[config.mk]
export PLATFORM = asap7
export DESIGN_NAME = sound_sample_decimator_flat
export DESIGN_NICKNAME = d
export VERILOG_FILES = /design/src/rtl/sound_sample_decimator_pkg.sv /design/src/rtl/sound_sample_decimator_if.sv /design/src/rtl/sound_sample_decimator_fifo.sv /design/src/rtl/sound_sample_decimator.sv /design/src/flat_wrapper.sv
export SDC_FILE = /design/constraint.sdc
export NUM_CORES = 1
export LEC_CHECK = 0
export CAP_MARGIN = 20
export CORE_UTILIZATION = 50
export CORNER = TC
export CTS_CLUSTER_DIAMETER = 25
export DETAILED_ROUTE_END_ITERATION = 8
export DONT_BUFFER_PORTS = 1
export PLACE_DENSITY = 0.7
export RECOVER_POWER = 100
export SLEW_MARGIN = 0
export SYNTH_ARGS = -nofsm -noshare
export SYNTH_HDL_FRONTEND = slang
export SYNTH_HIERARCHICAL = 1
export SYNTH_MINIMUM_KEEP_SIZE = 0
export SYNTH_SLANG_ARGS = --single-unit
[constraint.sdc]
# times in ps, capacitances in fF
create_clock -name clk -period 370 [get_ports clk]
set_input_delay 18.5 -clock clk [delete_from_list [all_inputs] [get_ports clk]]
set_output_delay 18.5 -clock clk [all_outputs]
set_load 2 [all_outputs]
[src/rtl/sound_sample_decimator_pkg.sv]
// Shared types and defaults for the sound sample decimator slice.
package sound_sample_decimator_pkg;

  localparam int unsigned SAMPLE_W       = 20;
  localparam int unsigned DEF_WIN_LOG2   = 6;
  localparam int unsigned DEF_FIFO_DEPTH = 4;

  // One averaged stereo pair as stored in the FIFO.
  typedef struct packed {
    logic [SAMPLE_W-1:0] left;
    logic [SAMPLE_W-1:0] right;
  } stereo_sample_t;

  // Occupancy width: must be able to represent a completely full FIFO.
  function automatic int unsigned level_w(input int unsigned depth);
    return int'($clog2(depth)) + 1;
  endfunction

endpackage

[src/rtl/sound_sample_decimator_if.sv]
// Mixer-side samples in, AC97-side pair out, plus FIFO status.
interface sound_sample_decimator_if
  import sound_sample_decimator_pkg::*;
#(
  parameter int unsigned FIFO_DEPTH = DEF_FIFO_DEPTH
) ();

  localparam int unsigned LEVEL_W = level_w(FIFO_DEPTH);

  logic [SAMPLE_W-1:0] so1;
  logic [SAMPLE_W-1:0] so2;
  logic                sample_en;
  logic                pop;
  logic                clr_flags;
  logic [SAMPLE_W-1:0] left_sample;
  logic [SAMPLE_W-1:0] right_sample;
  logic [LEVEL_W-1:0]  level;
  logic                underflow;
  logic                overflow;

  modport master (
    output so1, so2, sample_en, pop, clr_flags,
    input  left_sample, right_sample, level, underflow, overflow
  );

  modport slave (
    input  so1, so2, sample_en, pop, clr_flags,
    output left_sample, right_sample, level, underflow, overflow
  );

endinterface

[src/rtl/sound_sample_decimator_fifo.sv]
// Single-clock stereo-pair FIFO; a pop on a full FIFO frees room for a same-cycle push.
module sound_sample_decimator_fifo
  import sound_sample_decimator_pkg::*;
#(
  parameter int unsigned DEPTH = DEF_FIFO_DEPTH
) (
  input  logic                      clk,
  input  logic                      rst,
  input  logic                      push,
  input  stereo_sample_t            push_data,
  input  logic                      pop,
  output stereo_sample_t            head_c,
  output logic                      full_c,
  output logic                      empty_c,
  output logic [$clog2(DEPTH):0]    level
);

  localparam int unsigned AW      = $clog2(DEPTH);
  localparam int unsigned LEVEL_W = AW + 1;

  stereo_sample_t mem [DEPTH];
  logic [AW-1:0]  wr_ptr;
  logic [AW-1:0]  rd_ptr;
  logic           push_ok_c;
  logic           pop_ok_c;

  // Status and accept decisions from pre-edge occupancy.
  always_comb begin
    empty_c   = (level == '0);
    full_c    = (level == LEVEL_W'(DEPTH));
    pop_ok_c  = pop && !empty_c;
    push_ok_c = push && (!full_c || pop_ok_c);
    head_c    = mem[rd_ptr];
  end

  // Pointers wrap naturally because DEPTH is a power of two.
  always_ff @(posedge clk or posedge rst) begin
    if (rst) begin
      wr_ptr <= '0;
      rd_ptr <= '0;
      level  <= '0;
    end else begin
      if (push_ok_c) wr_ptr <= wr_ptr + AW'(1);
      if (pop_ok_c)  rd_ptr <= rd_ptr + AW'(1);
      case ({push_ok_c, pop_ok_c})
        2'b10:   level <= level + LEVEL_W'(1);
        2'b01:   level <= level - LEVEL_W'(1);
        default: level <= level;
      endcase
    end
  end

  // Storage array; contents are don't-care until written.
  always_ff @(posedge clk) begin
    if (push_ok_c) mem[wr_ptr] <= push_data;
  end

endmodule

[src/rtl/sound_sample_decimator.sv]
// Box-car averages SO1/SO2 over 2^WIN_LOG2 enabled samples and buffers pairs for AC97.
module sound_sample_decimator
  import sound_sample_decimator_pkg::*;
#(
  parameter int unsigned WIN_LOG2   = DEF_WIN_LOG2,
  parameter int unsigned FIFO_DEPTH = DEF_FIFO_DEPTH
) (
  input  logic                      clk,
  input  logic                      rst,
  sound_sample_decimator_if.slave   bus
);

  localparam int unsigned ACC_W = SAMPLE_W + WIN_LOG2;

  logic [ACC_W-1:0]    acc_l;
  logic [ACC_W-1:0]    acc_r;
  logic [WIN_LOG2-1:0] win_cnt;
  logic [ACC_W-1:0]    sum_l_c;
  logic [ACC_W-1:0]    sum_r_c;
  logic                win_close_c;
  logic                push_req;
  stereo_sample_t      push_data;
  stereo_sample_t      head_c;
  logic                fifo_full_c;
  logic                fifo_empty_c;
  logic                pop_ok_c;
  logic                under_evt_c;
  logic                over_evt_c;

  // Running sums including this cycle's sample, so the closing sample is never lost.
  always_comb begin
    sum_l_c     = acc_l + ACC_W'(bus.so2);
    sum_r_c     = acc_r + ACC_W'(bus.so1);
    win_close_c = bus.sample_en && (win_cnt == {WIN_LOG2{1'b1}});
  end

  // Accumulate enabled samples; restart from zero when the window closes.
  always_ff @(posedge clk or posedge rst) begin
    if (rst) begin
      acc_l   <= '0;
      acc_r   <= '0;
      win_cnt <= '0;
    end else if (bus.sample_en) begin
      win_cnt <= win_cnt + WIN_LOG2'(1);
      if (win_close_c) begin
        acc_l <= '0;
        acc_r <= '0;
      end else begin
        acc_l <= sum_l_c;
        acc_r <= sum_r_c;
      end
    end
  end

  // Register the truncated average; it is written into the FIFO on the next edge.
  always_ff @(posedge clk or posedge rst) begin
    if (rst) begin
      push_req  <= 1'b0;
      push_data <= '0;
    end else begin
      push_req <= win_close_c;
      if (win_close_c) begin
        push_data.left  <= SAMPLE_W'(sum_l_c >> WIN_LOG2);
        push_data.right <= SAMPLE_W'(sum_r_c >> WIN_LOG2);
      end
    end
  end

  sound_sample_decimator_fifo #(
    .DEPTH (FIFO_DEPTH)
  ) u_fifo (
    .clk       (clk),
    .rst       (rst),
    .push      (push_req),
    .push_data (push_data),
    .pop       (bus.pop),
    .head_c    (head_c),
    .full_c    (fifo_full_c),
    .empty_c   (fifo_empty_c),
    .level     (bus.level)
  );

  // Pop judged on pre-edge contents; overflow only when no pop makes room.
  always_comb begin
    pop_ok_c    = bus.pop && !fifo_empty_c;
    under_evt_c = bus.pop && fifo_empty_c;
    over_evt_c  = push_req && fifo_full_c && !pop_ok_c;
  end

  // AC97 output pair: loads the head on a successful pop, otherwise holds.
  always_ff @(posedge clk or posedge rst) begin
    if (rst) begin
      bus.left_sample  <= '0;
      bus.right_sample <= '0;
    end else if (pop_ok_c) begin
      bus.left_sample  <= head_c.left;
      bus.right_sample <= head_c.right;
    end
  end

  // Sticky flags; a new event beats a same-cycle clear.
  always_ff @(posedge clk or posedge rst) begin
    if (rst) begin
      bus.underflow <= 1'b0;
      bus.overflow  <= 1'b0;
    end else begin
      bus.underflow <= under_evt_c || (bus.underflow && !bus.clr_flags);
      bus.overflow  <= over_evt_c  || (bus.overflow  && !bus.clr_flags);
    end
  end

endmodule
[src/flat_wrapper.sv]
// flat-port wrapper written by rule: the top's interface ports become plain ports
module sound_sample_decimator_flat import sound_sample_decimator_pkg::*;
#(
  parameter int unsigned WIN_LOG2   = DEF_WIN_LOG2,
  parameter int unsigned FIFO_DEPTH = DEF_FIFO_DEPTH
)
  (clk, rst, bus_so1, bus_so2, bus_sample_en, bus_pop, bus_clr_flags, bus_left_sample, bus_right_sample, bus_level, bus_underflow, bus_overflow);
  sound_sample_decimator_if #(.FIFO_DEPTH(FIFO_DEPTH)) bus_i ();
  input  logic clk;
  input  logic rst;
  input wire logic [$bits(bus_i.so1)-1:0] bus_so1;
  input wire logic [$bits(bus_i.so2)-1:0] bus_so2;
  input wire logic [$bits(bus_i.sample_en)-1:0] bus_sample_en;
  input wire logic [$bits(bus_i.pop)-1:0] bus_pop;
  input wire logic [$bits(bus_i.clr_flags)-1:0] bus_clr_flags;
  output wire logic [$bits(bus_i.left_sample)-1:0] bus_left_sample;
  output wire logic [$bits(bus_i.right_sample)-1:0] bus_right_sample;
  output wire logic [$bits(bus_i.level)-1:0] bus_level;
  output wire logic [$bits(bus_i.underflow)-1:0] bus_underflow;
  output wire logic [$bits(bus_i.overflow)-1:0] bus_overflow;
  assign bus_i.so1 = bus_so1;
  assign bus_i.so2 = bus_so2;
  assign bus_i.sample_en = bus_sample_en;
  assign bus_i.pop = bus_pop;
  assign bus_i.clr_flags = bus_clr_flags;
  assign bus_left_sample = bus_i.left_sample;
  assign bus_right_sample = bus_i.right_sample;
  assign bus_level = bus_i.level;
  assign bus_underflow = bus_i.underflow;
  assign bus_overflow = bus_i.overflow;
  sound_sample_decimator #(.WIN_LOG2(WIN_LOG2), .FIFO_DEPTH(FIFO_DEPTH)) u_core (.clk(clk), .rst(rst), .bus(bus_i));
endmodule
==> reports/results.txt, run 1 <==
#FFs+latches synth: 308
Final Wtd Congestion: 0.5604
CP max FO: 5
crit path capture: u_core/push_data[38]$_DFFE_PP0P_
ANT nets after route: 0
adder-cell area share of the yosys netlist: 0.9272%
Initial Util: 50.67%
post-synthesis sequential area ratio: 40.09%
final slew viol count: 45
worst min-delay path class: in -> reg
via/cell ratio: 7.789
Worst Path Required: 435 ps
clock skew: 9.499 ps
worst r2r dst: u_core/push_data[38]$_DFFE_PP0P_
WL M2: 2.136 mm
violation count after the first detailed-route iteration: 435
Crit path depth: 12
count of final setup violators: 24
Highest Clock Rate: 2551 MHz
startpoint types: flop
CP Cell Sequence: INVx1 -> AND2x2 -> FAx1 -> INVx1 -> MAJx2 -> MAJx2 -> AO221x2 -> AO21x1 -> AO21x2 -> BUFx6f -> NAND3x2 -> AO31x2
routed wl M4: 574 µm
die width: 24.64 µm
CTS tree: done
simple-gate area share of the yosys netlist: 15.74%
number of global-route vias before repair: 16140
pwr dens: 19620 nW/µm²
Synth top area share: 21.89%
vias post-DR: 18140
syn_area_per_cell: 0.1331 µm²
antenna cells: 0
flop2flop setup slack: -22 ps
drt pass-1 iters: 4
post-DP HPWL: 3.610 mm
Final Hold Violating Endpoints: 0
Critical R2R Launch: u_core/acc_l[0]$_DFFE_PP0P_
Cells after Synth: 1925
xor-xnor portion of the synthesized cell area: 5.672%
DRC: 0
WL per Instance: 2.350 µm
final hold slack: 1.811 ps
count of max-cap constraint violations: 0
slowest CP cell: DFFASRHQNx1
outcome: finished with violations
unrepaired setup endpoints after global routing: yes
Crit. Startpoint: u_core/acc_l[0]$_DFFE_PP0P_
slowest cell delay on critical path: 61 ps
area delta synth->final: 8.817%
critical path's top delay family: compound AO/OA/AOI/OAI gates
share of cells above drive strength 1: 30.65%
relative slew slack: -22.84%
clock slew seen by the registers of the worst setup and hold paths: 23 ps
H-tree depth: 1
height of the die: 24.64 µm
largest net degree at the start of global routing: 65
Worst Tran Pin Value: 393.1 ps
Synth async-reset ratio: 48.05%
Total Power: 5472 µW
commonest cells in the netlist: AO21x1, INVx1, DFFHQNx1
YS warnings: 34
minimum clock period: 392.0 ps
synthesized area: 256.3 µm²
most common cell in the synthesized netlist: AO21x1
Core Util, Final: 55.14%
crit end category: flop
CTS Buf Count: 18
CP Data Arrival Time: 457 ps
WS Path Type: reg -> reg
Bufs and invs on worst path: 3
post-route clock period utilization: 106.0%
post-route cell area: 278.9 µm²
clock sink count: 308
Congestion Overflow GR: 0
count of cell types in the netlist: 47
most area-consuming cells after synthesis: DFFASRHQNx1, DFFHQNx1, AO21x1
Compound-Gate Fraction of Synth Area: 28.69%
gr usage total: 10.54%
M3 wire len: 2.690 mm
later-pin clock latency in the skew report: 89 ps
final worst setup slack: -22.04 ps
largest family of logic cells by synthesized area: compound AO/OA/AOI/OAI gates
count of buffers from port buffering: 0
Post-synth top flop: DFFHQNx1
first-pass GRT wire length: 8.500 mm
peak supply drop: 6.220 mV
DR top layer: M5
top-level I/O count: 90
Max clock buf depth: 3
cell taking the most area after synthesis: DFFASRHQNx1
leak pwr: 0.2172 µW
failing checks: max-slew violations, negative setup slack
die area: 607.1 µm²
DP Area: 261.9 µm²
core area: 505.8 µm²
row cnt: 83
reg2reg path depth: 12
Post-Route WL: 5.473 mm
Clock Root Buffer: BUFx8
Final #Nets: 2198
-- kinds of logic after synthesis --
family                   after synthesis
AO/OA/AOI/OAI                        693
XOR/XNOR                              90
adder cells (fa/ha/maj)               17
buffers and inverters                368
flip-flops                           308
other                                  2
AND/OR/NAND/NOR                      447
-- routing by layer --
metal	GRT usage (%)	up-vias
M4	1.934	84
M7	0	-
M5	1.157	0
M3	21.98	1152
M2	26.13	10060
M6	0	0
M1	-	6841
-- timing repair --
item                                    CTS  global route
hold buffers                            107             3
setup buffers                             5             8
endpoints found under the hold margin   276             3
endpoints found under the setup margin   33            42
cloned                                    1             1
pin swaps                                26            25
-- worst reg2reg max path, stage delays in order (launching register included) --
cell and delay [ps]:
DFFASRHQNx1 61, INVx1 14, AND2x2 24, FAx1 29
INVx1 16, MAJx2 30, MAJx2 29, AO221x2 42
AO21x1 28, AO21x2 29, BUFx6f 23, NAND3x2 19
AO31x2 23
-- layout by cell type, fill, tap and decap left out, types with 9 or more instances in the layout --
cell / Yosys / final
AO21x2: 10 / 13
XNOR2x2: 63 / 63
AOI21x1: 85 / 85
NAND2x1: 64 / 62
AND4x1: 20 / 20
BUFx2: 80 / 117
AND2x2: 102 / 102
AND3x1: 92 / 92
DFFHQNx1: 160 / 160
INVx1: 238 / 241
NOR2x1: 58 / 58
AO32x1: 13 / 13
AO22x1: 23 / 19
OR3x1: 70 / 70
TIEHIx1: 2 / 148
XOR2x2: 20 / 20
OA211x2: 65 / 65
OA21x2: 108 / 108
BUFx3: 25 / 55
BUFx16f: 0 / 16
MAJx2: 15 / 15
DFFASRHQNx1: 148 / 148
OAI22x1: 9 / 9
AO21x1: 306 / 303
OAI21x1: 25 / 25
OR2x2: 21 / 21
AO221x1: 15 / 12
AO22x2: 11 / 15
-- per-stage QoR --
step / TNS (ps) / cells / setup slack [ps]
after floorplan: -20.84 / 2071 / -6.028
after CTS: -253.9 / 2318 / -19.15
after global routing: -535.7 / 2329 / -33.12
after detailed placement: -332.1 / 2173 / -24.94
final: -275.0 / 2329 / -22.04
after global placement: -154.2 / 2173 / -17.41
-- report_power, final --
part / leakage [µW] / total, µW / internal [µW] / switching (µW)
combinational: 0.145 / 2790 / 1470 / 1320
clock: 0.0110 / 742 / 386 / 356
sequential: 0.0612 / 1940 / 1670 / 267
-- registers in the layout, summed over array words and instances (netlist names) --
| name | flops |
|---|---|
| u_core/u_fifo/mem | 160 |
| u_core/push_data | 40 |
| u_core/acc_l | 26 |
| u_core/acc_r | 26 |
| u_core/bus.left_sample | 20 |
| u_core/bus.right_sample | 20 |
| u_core/win_cnt | 6 |
| u_core/u_fifo/level | 3 |
| u_core/u_fifo/rd_ptr | 2 |
| u_core/u_fifo/wr_ptr | 2 |
| u_core/bus.overflow | 1 |
| u_core/bus.underflow | 1 |
| u_core/push_req | 1 |
-- worst min path at each step --
stage | startpoint | endpoint | slack (ps) | cells past startpoint
after floorplan | rst | u_core/u_fifo/level[0]$_DFFE_PP0P_ | 12 | 1
after global routing | bus_so1[18] | u_core/acc_r[18]$_DFFE_PP0P_ | 0.2 | 4
final | bus_so2[12] | u_core/acc_l[12]$_DFFE_PP0P_ | 2 | 5
after CTS | bus_so2[9] | u_core/acc_l[9]$_DFFE_PP0P_ | 0.4 | 5
after detailed placement | rst | u_core/u_fifo/level[2]$_DFFE_PP0P_ | 17 | 1
after global placement | rst | u_core/u_fifo/level[2]$_DFFE_PP0P_ | 17 | 1
-- cell type report --
| class | count | area (µm²) |
|---|---|---|
| clock buffers | 24 | 6.619 |
| clock inverters | 8 | 0.8602 |
| fillers | 2547 | 226.9 |
| inverters | 245 | 10.85 |
| multi-input cells | 1248 | 131.4 |
| flip-flops and latches | 308 | 102.8 |
| well taps | 166 | 4.841 |
| tie cells | 148 | 6.474 |
| repair buffers | 182 | 15.15 |
Power figures use the tool's default switching activity.
==> run 2, diff against run 1 <==
Settings changed: SKIP_LAST_GASP set to 1, TNS_END_PERCENT set to 30.
==> reports/results.txt, run 2 (synthesized netlist as in run 1, its figures left out) <==
count of max-cap constraint violations: 0
largest reg by FF count: u_core/u_fifo/mem
outcome: finished with violations
top-level I/O count: 90
number of global-route vias before repair: 16280
Worst Tran Pin Value: 225.3 ps
die area: 607.1 µm²
minimum clock period: 389.5 ps
height of the die: 24.64 µm
largest registers: u_core/u_fifo/mem (160), u_core/push_data (40)
first-pass GRT wire length: 8.560 mm
largest net degree at the start of global routing: 65
CP Data Arrival Time: 458 ps
clock share of power: 13.2%
most frequent cells in the layout: AO21x1, INVx1, BUFx2
Clock Root Buffer: BUFx8
die width: 24.64 µm
drt pass-1 iters: 4
relative slew slack: 29.58%
final slew viol count: 0
CTS tree: done
Congestion Overflow GR: 0
clock sink count: 308
Initial Util: 50.67%
core area: 505.8 µm²
unrepaired setup endpoints after global routing: yes
later-pin clock latency in the skew report: 92 ps
Worst Path Required: 438 ps
routed wl M4: 502 µm
M3 wire len: 2.667 mm
Final #Nets: 2232
count of final setup violators: 45
CP max FO: 4
post-DP HPWL: 3.488 mm
WL M2: 2.201 mm
number of flip-flops in the largest register: 160
violation count after the first detailed-route iteration: 520
DRC: 0
startpoint types: flop
setup TNS: -363.4 ps
share of cells above drive strength 1: 31.36%
H-tree depth: 1
dpl ws: -26.59 ps
leak pwr: 0.2164 µW
Max clock buf depth: 3
Final Wtd Congestion: 0.5580
slowest cell delay on critical path: 59 ps
failing checks: negative hold slack, negative setup slack
peak supply drop: 6.830 mV
final worst setup slack: -19.46 ps
pwr dens: 19600 nW/µm²
post-route clock period utilization: 105.3%
WS Path Type: reg -> reg
Highest Clock Rate: 2568 MHz
WL per Instance: 2.314 µm
Pint: 3539 µW
count of buffers from port buffering: 0
row cnt: 83
vias post-DR: 18200
Gate power share: 51.5%
crit end category: flop
worst min-delay path class: in -> reg
final hold slack: -1.157 ps
switching power total: 1949 µW
leading cell type in the layout, fill and taps excluded: AO21x1
ANT nets after route: 0
Post-Route WL: 5.467 mm
CP Cell Sequence: INVx1 -> AND2x2 -> FAx1 -> INVx1 -> MAJx2 -> MAJx2 -> AO221x1 -> AO221x2 -> AO31x2 -> XOR2x2 -> AO22x1
Final Hold Violating Endpoints: 3
antenna cells: 0
via/cell ratio: 7.702
clock slew seen by the registers of the worst setup and hold paths: 19 ps
Switching Fraction: 35.52%
slowest CP cell: DFFASRHQNx1
clock skew: 9.621 ps
gr usage total: 10.67%
area delta synth->final: 9.238%
CTS Buf Count: 18
Reg power frac: 35.3%
run 2: cell types whose count changed in the layout (fill, tap and decap cells not counted), sizes merged:
cell and change:
INV -2, BUF +37, AND2 -1
run 2: final cells by class:
class	count	area, µm²
fill	2680	225.9
timing repair buffer	217	16.91
clock buffer	26	6.444
clock inverter	6	0.8311
tap	166	4.841
multi-input combinational	1247	130.8
inverter	245	10.88
tie	148	6.474
sequential	308	102.8
run 2: path summary, 6_finish.rpt:
path,from,end,slack [ps],depth (start not counted)
max in group asynchronous,rst,u_core/acc_l[23]$_DFFE_PP0P_,176,6
setup / recovery,u_core/acc_r[0]$_DFFE_PP0P_,u_core/acc_r[18]$_DFFE_PP0P_,-19,11
min in group asynchronous,rst,u_core/bus.overflow$_DFF_PP0_,2,5
hold / removal,bus_pop,u_core/u_fifo/mem[0][2]$_DFFE_PP_,-1,3
setup reg to reg,u_core/acc_r[0]$_DFFE_PP0P_,u_core/acc_r[18]$_DFFE_PP0P_,-19,11
hold reg to reg,u_core/acc_l[8]$_DFFE_PP0P_,u_core/acc_l[8]$_DFFE_PP0P_,62,1
run 2: layer usage:
| metal | share of wire (%) | GRT usage (%) |
|---|---|---|
| M7 | 0 | 0 |
| M6 | 0 | 0 |
| M5 | 1.8 | 1.303 |
| M4 | 9.2 | 1.915 |
| M3 | 49 | 21.83 |
| M2 | 40 | 26.90 |
run 2: worst max-delay path, delay by kind of cell (launching register included):
family,cells,cell delay (ps)
AOI/OAI and AO/OA,4,132
xor gates and xnor gates,1,33
adders and majority gates,3,86
buffers and inverters,2,32
DFF,1,59
and+or+nand+nor,1,25
run 2: through the flow:
stage / area (µm²) / total power (µW) / std cells / utilization, %
floorplan: 262.7 / 4309 / 2071 / -
global placement: 261.2 / 4598 / 2166 / 51.63
finish: 280.0 / 5489 / 2363 / 55.35
detailed placement: 261.2 / 4629 / 2166 / 51.63
global route: 280.0 / 5678 / 2363 / 55.35
CTS: 280.4 / 5482 / 2360 / 55.43
run 2: power groups by stage:
stage | combinational [µW] | sequential [µW] | clock [µW]
6_report | 2820 | 1940 | 727
4_1_cts | 2810 | 1940 | 732
3_5_place_dp | 2660 | 1970 | 0
2_1_floorplan | 2380 | 1930 | 0
3_3_place_gp | 2630 | 1960 | 0
5_1_grt | 2960 | 1960 | 760
run 2: repair_timing:
item                                    4_1_cts  5_1_grt
endpoints found under the setup margin       26       52
gates resized for setup                       6        2
pin swaps                                    13       12
hold buffers                                161        1
hold endpoints to repair                    202        1
setup buffers                                 1        2
==> run 3, diff against run 2 <==
Settings changed: SKIP_LAST_GASP 1 to unset.
==> reports/results.txt, run 3 (synthesized netlist as in run 1, its figures left out) <==
Hold EP: u_core/u_fifo/mem[0][2]$_DFFE_PP_
WS Path Type: reg -> reg
count of buffers from port buffering: 0
Clock Root Buffer: BUFx8
worst r2r dst: u_core/acc_r[18]$_DFFE_PP0P_
hold_sp: bus_pop
Final Hold Violating Endpoints: 1
largest net degree at the start of global routing: 65
largest registers: u_core/u_fifo/mem (160), u_core/push_data (40)
vias post-DR: 18250
CP max FO: 4
ANT nets after route: 0
number of global-route vias before repair: 16310
peak supply drop: 6.828 mV
CTS tree: done
largest reg by FF count: u_core/u_fifo/mem
clock slew seen by the registers of the worst setup and hold paths: 18 ps
startpoint types: flop
leading cell type in the layout, fill and taps excluded: AO21x1
core area: 505.8 µm²
failing checks: negative hold slack, negative setup slack
top-level I/O count: 90
final worst setup slack: -18.15 ps
clock sink count: 308
DRC: 0
Initial Util: 50.67%
first-pass GRT wire length: 8.572 mm
most frequent cells in the layout: AO21x1, INVx1, BUFx2
antenna cells: 0
crit end category: flop
DP Area: 261.2 µm²
row cnt: 83
Post-Route WL: 5.471 mm
minimum clock period: 388.1 ps
post-DP HPWL: 3.488 mm
CP Data Arrival Time: 457 ps
unrepaired setup endpoints after global routing: yes
final hold slack: -0.07368 ps
later-pin clock latency in the skew report: 91 ps
Highest Clock Rate: 2576 MHz
count of final setup violators: 37
worst min-delay path class: in -> reg
outcome: finished with violations
drt pass-1 iters: 4
Critical R2R Launch: u_core/acc_r[0]$_DFFE_PP0P_
gr usage total: 10.69%
Max clock buf depth: 3
relative slew slack: 30.08%
leak pwr: 0.2168 µW
Final #Nets: 2237
count of max-cap constraint violations: 0
H-tree depth: 1
die area: 607.1 µm²
height of the die: 24.64 µm
flop2flop setup slack: -18 ps
post-route clock period utilization: 104.9%
pwr dens: 19580 nW/µm²
WL per Instance: 2.310 µm
via/cell ratio: 7.707
clock skew: 9.689 ps
violation count after the first detailed-route iteration: 522
WHS Path Cells: 3
Worst Tran Pin Value: 223.8 ps
final slew viol count: 0
area delta synth->final: 9.386%
Congestion Overflow GR: 0
die width: 24.64 µm
Total Power: 5488 µW
post-route cell area: 280.4 µm²
number of flip-flops in the largest register: 160
reg2reg path depth: 11
CTS Buf Count: 18
Final Wtd Congestion: 0.5580
share of cells above drive strength 1: 31.52%
Worst Path Required: 439 ps
run 3: cell types whose count changed in the layout (fill, tap and decap cells not counted), sizes merged:
cell	before	now
BUF	243	248
run 3: worst max-delay path: stages, from the launching register on:
cell and delay, ps:
DFFASRHQNx1 59, INVx1 16, AND2x2 26, FAx1 26, INVx1 16, MAJx2 30, MAJx2 29, AO221x1 40
AO221x2 48, AO31x2 22, XOR2x2 33, AO22x1 22
run 3: timing repair:
action                                 4_1_cts  5_1_grt
pin swaps                                   20       21
gates resized for setup                      6        7
setup endpoints to repair                   26       50
endpoints found under the hold margin      202        1
gates cloned                                 0        0
hold buffers                               166        1
setup buffers                                1        2
run 3: metal layers:
layer,wire (µm),vias up,GRT usage [%]
M1,-,6920,-
M2,2181,10210,26.90
M3,2663,1041,21.87
M4,525,81,1.921
M5,100,0,1.336
M6,0,0,0
M7,0,-,0
run 3: per-stage QoR:
step / setup TNS (ps) / worst slack, ps / std cells / utilization (%)
2_1_floorplan: -30.76 / -7.427 / 2071 / -
3_3_place_gp: -267.6 / -25.02 / 2166 / 51.63
3_5_place_dp: -366.0 / -26.59 / 2166 / 51.63
4_1_cts: -262.7 / -16.98 / 2365 / 55.50
5_1_grt: -835.2 / -29.36 / 2368 / 55.42
6_report: -311.2 / -18.15 / 2368 / 55.42
run 3: how the worst max path moves through the flow:
stage	slack, ps	cells past startpoint	start	end
after floorplan	-7	12	u_core/acc_l[0]$_DFFE_PP0P_	u_core/acc_l[22]$_DFFE_PP0P_
after global placement	-25	12	u_core/acc_l[0]$_DFFE_PP0P_	u_core/acc_l[22]$_DFFE_PP0P_
after detailed placement	-27	12	u_core/acc_l[0]$_DFFE_PP0P_	u_core/acc_l[22]$_DFFE_PP0P_
after CTS	-17	11	u_core/acc_r[0]$_DFFE_PP0P_	u_core/acc_r[18]$_DFFE_PP0P_
after global routing	-29	11	u_core/acc_r[0]$_DFFE_PP0P_	u_core/acc_r[18]$_DFFE_PP0P_
final	-18	11	u_core/acc_r[0]$_DFFE_PP0P_	u_core/acc_r[18]$_DFFE_PP0P_
run 3: layout make-up:
type	count	area, µm²
tie cells	148	6.474
clock inverters	6	0.8311
inverters	245	10.89
multi-input cells	1247	130.8
fillers	2680	225.5
repair buffers	222	17.28
well taps	166	4.841
flip-flops and latches	308	102.8
clock buffers	26	6.444
run 3: power breakdown:
group | leakage [µW] | internal (µW) | switching [µW] | total (µW)
clock | 0.0107 | 370 | 357 | 727
combinational | 0.145 | 1500 | 1330 | 2820
sequential | 0.0612 | 1670 | 265 | 1940
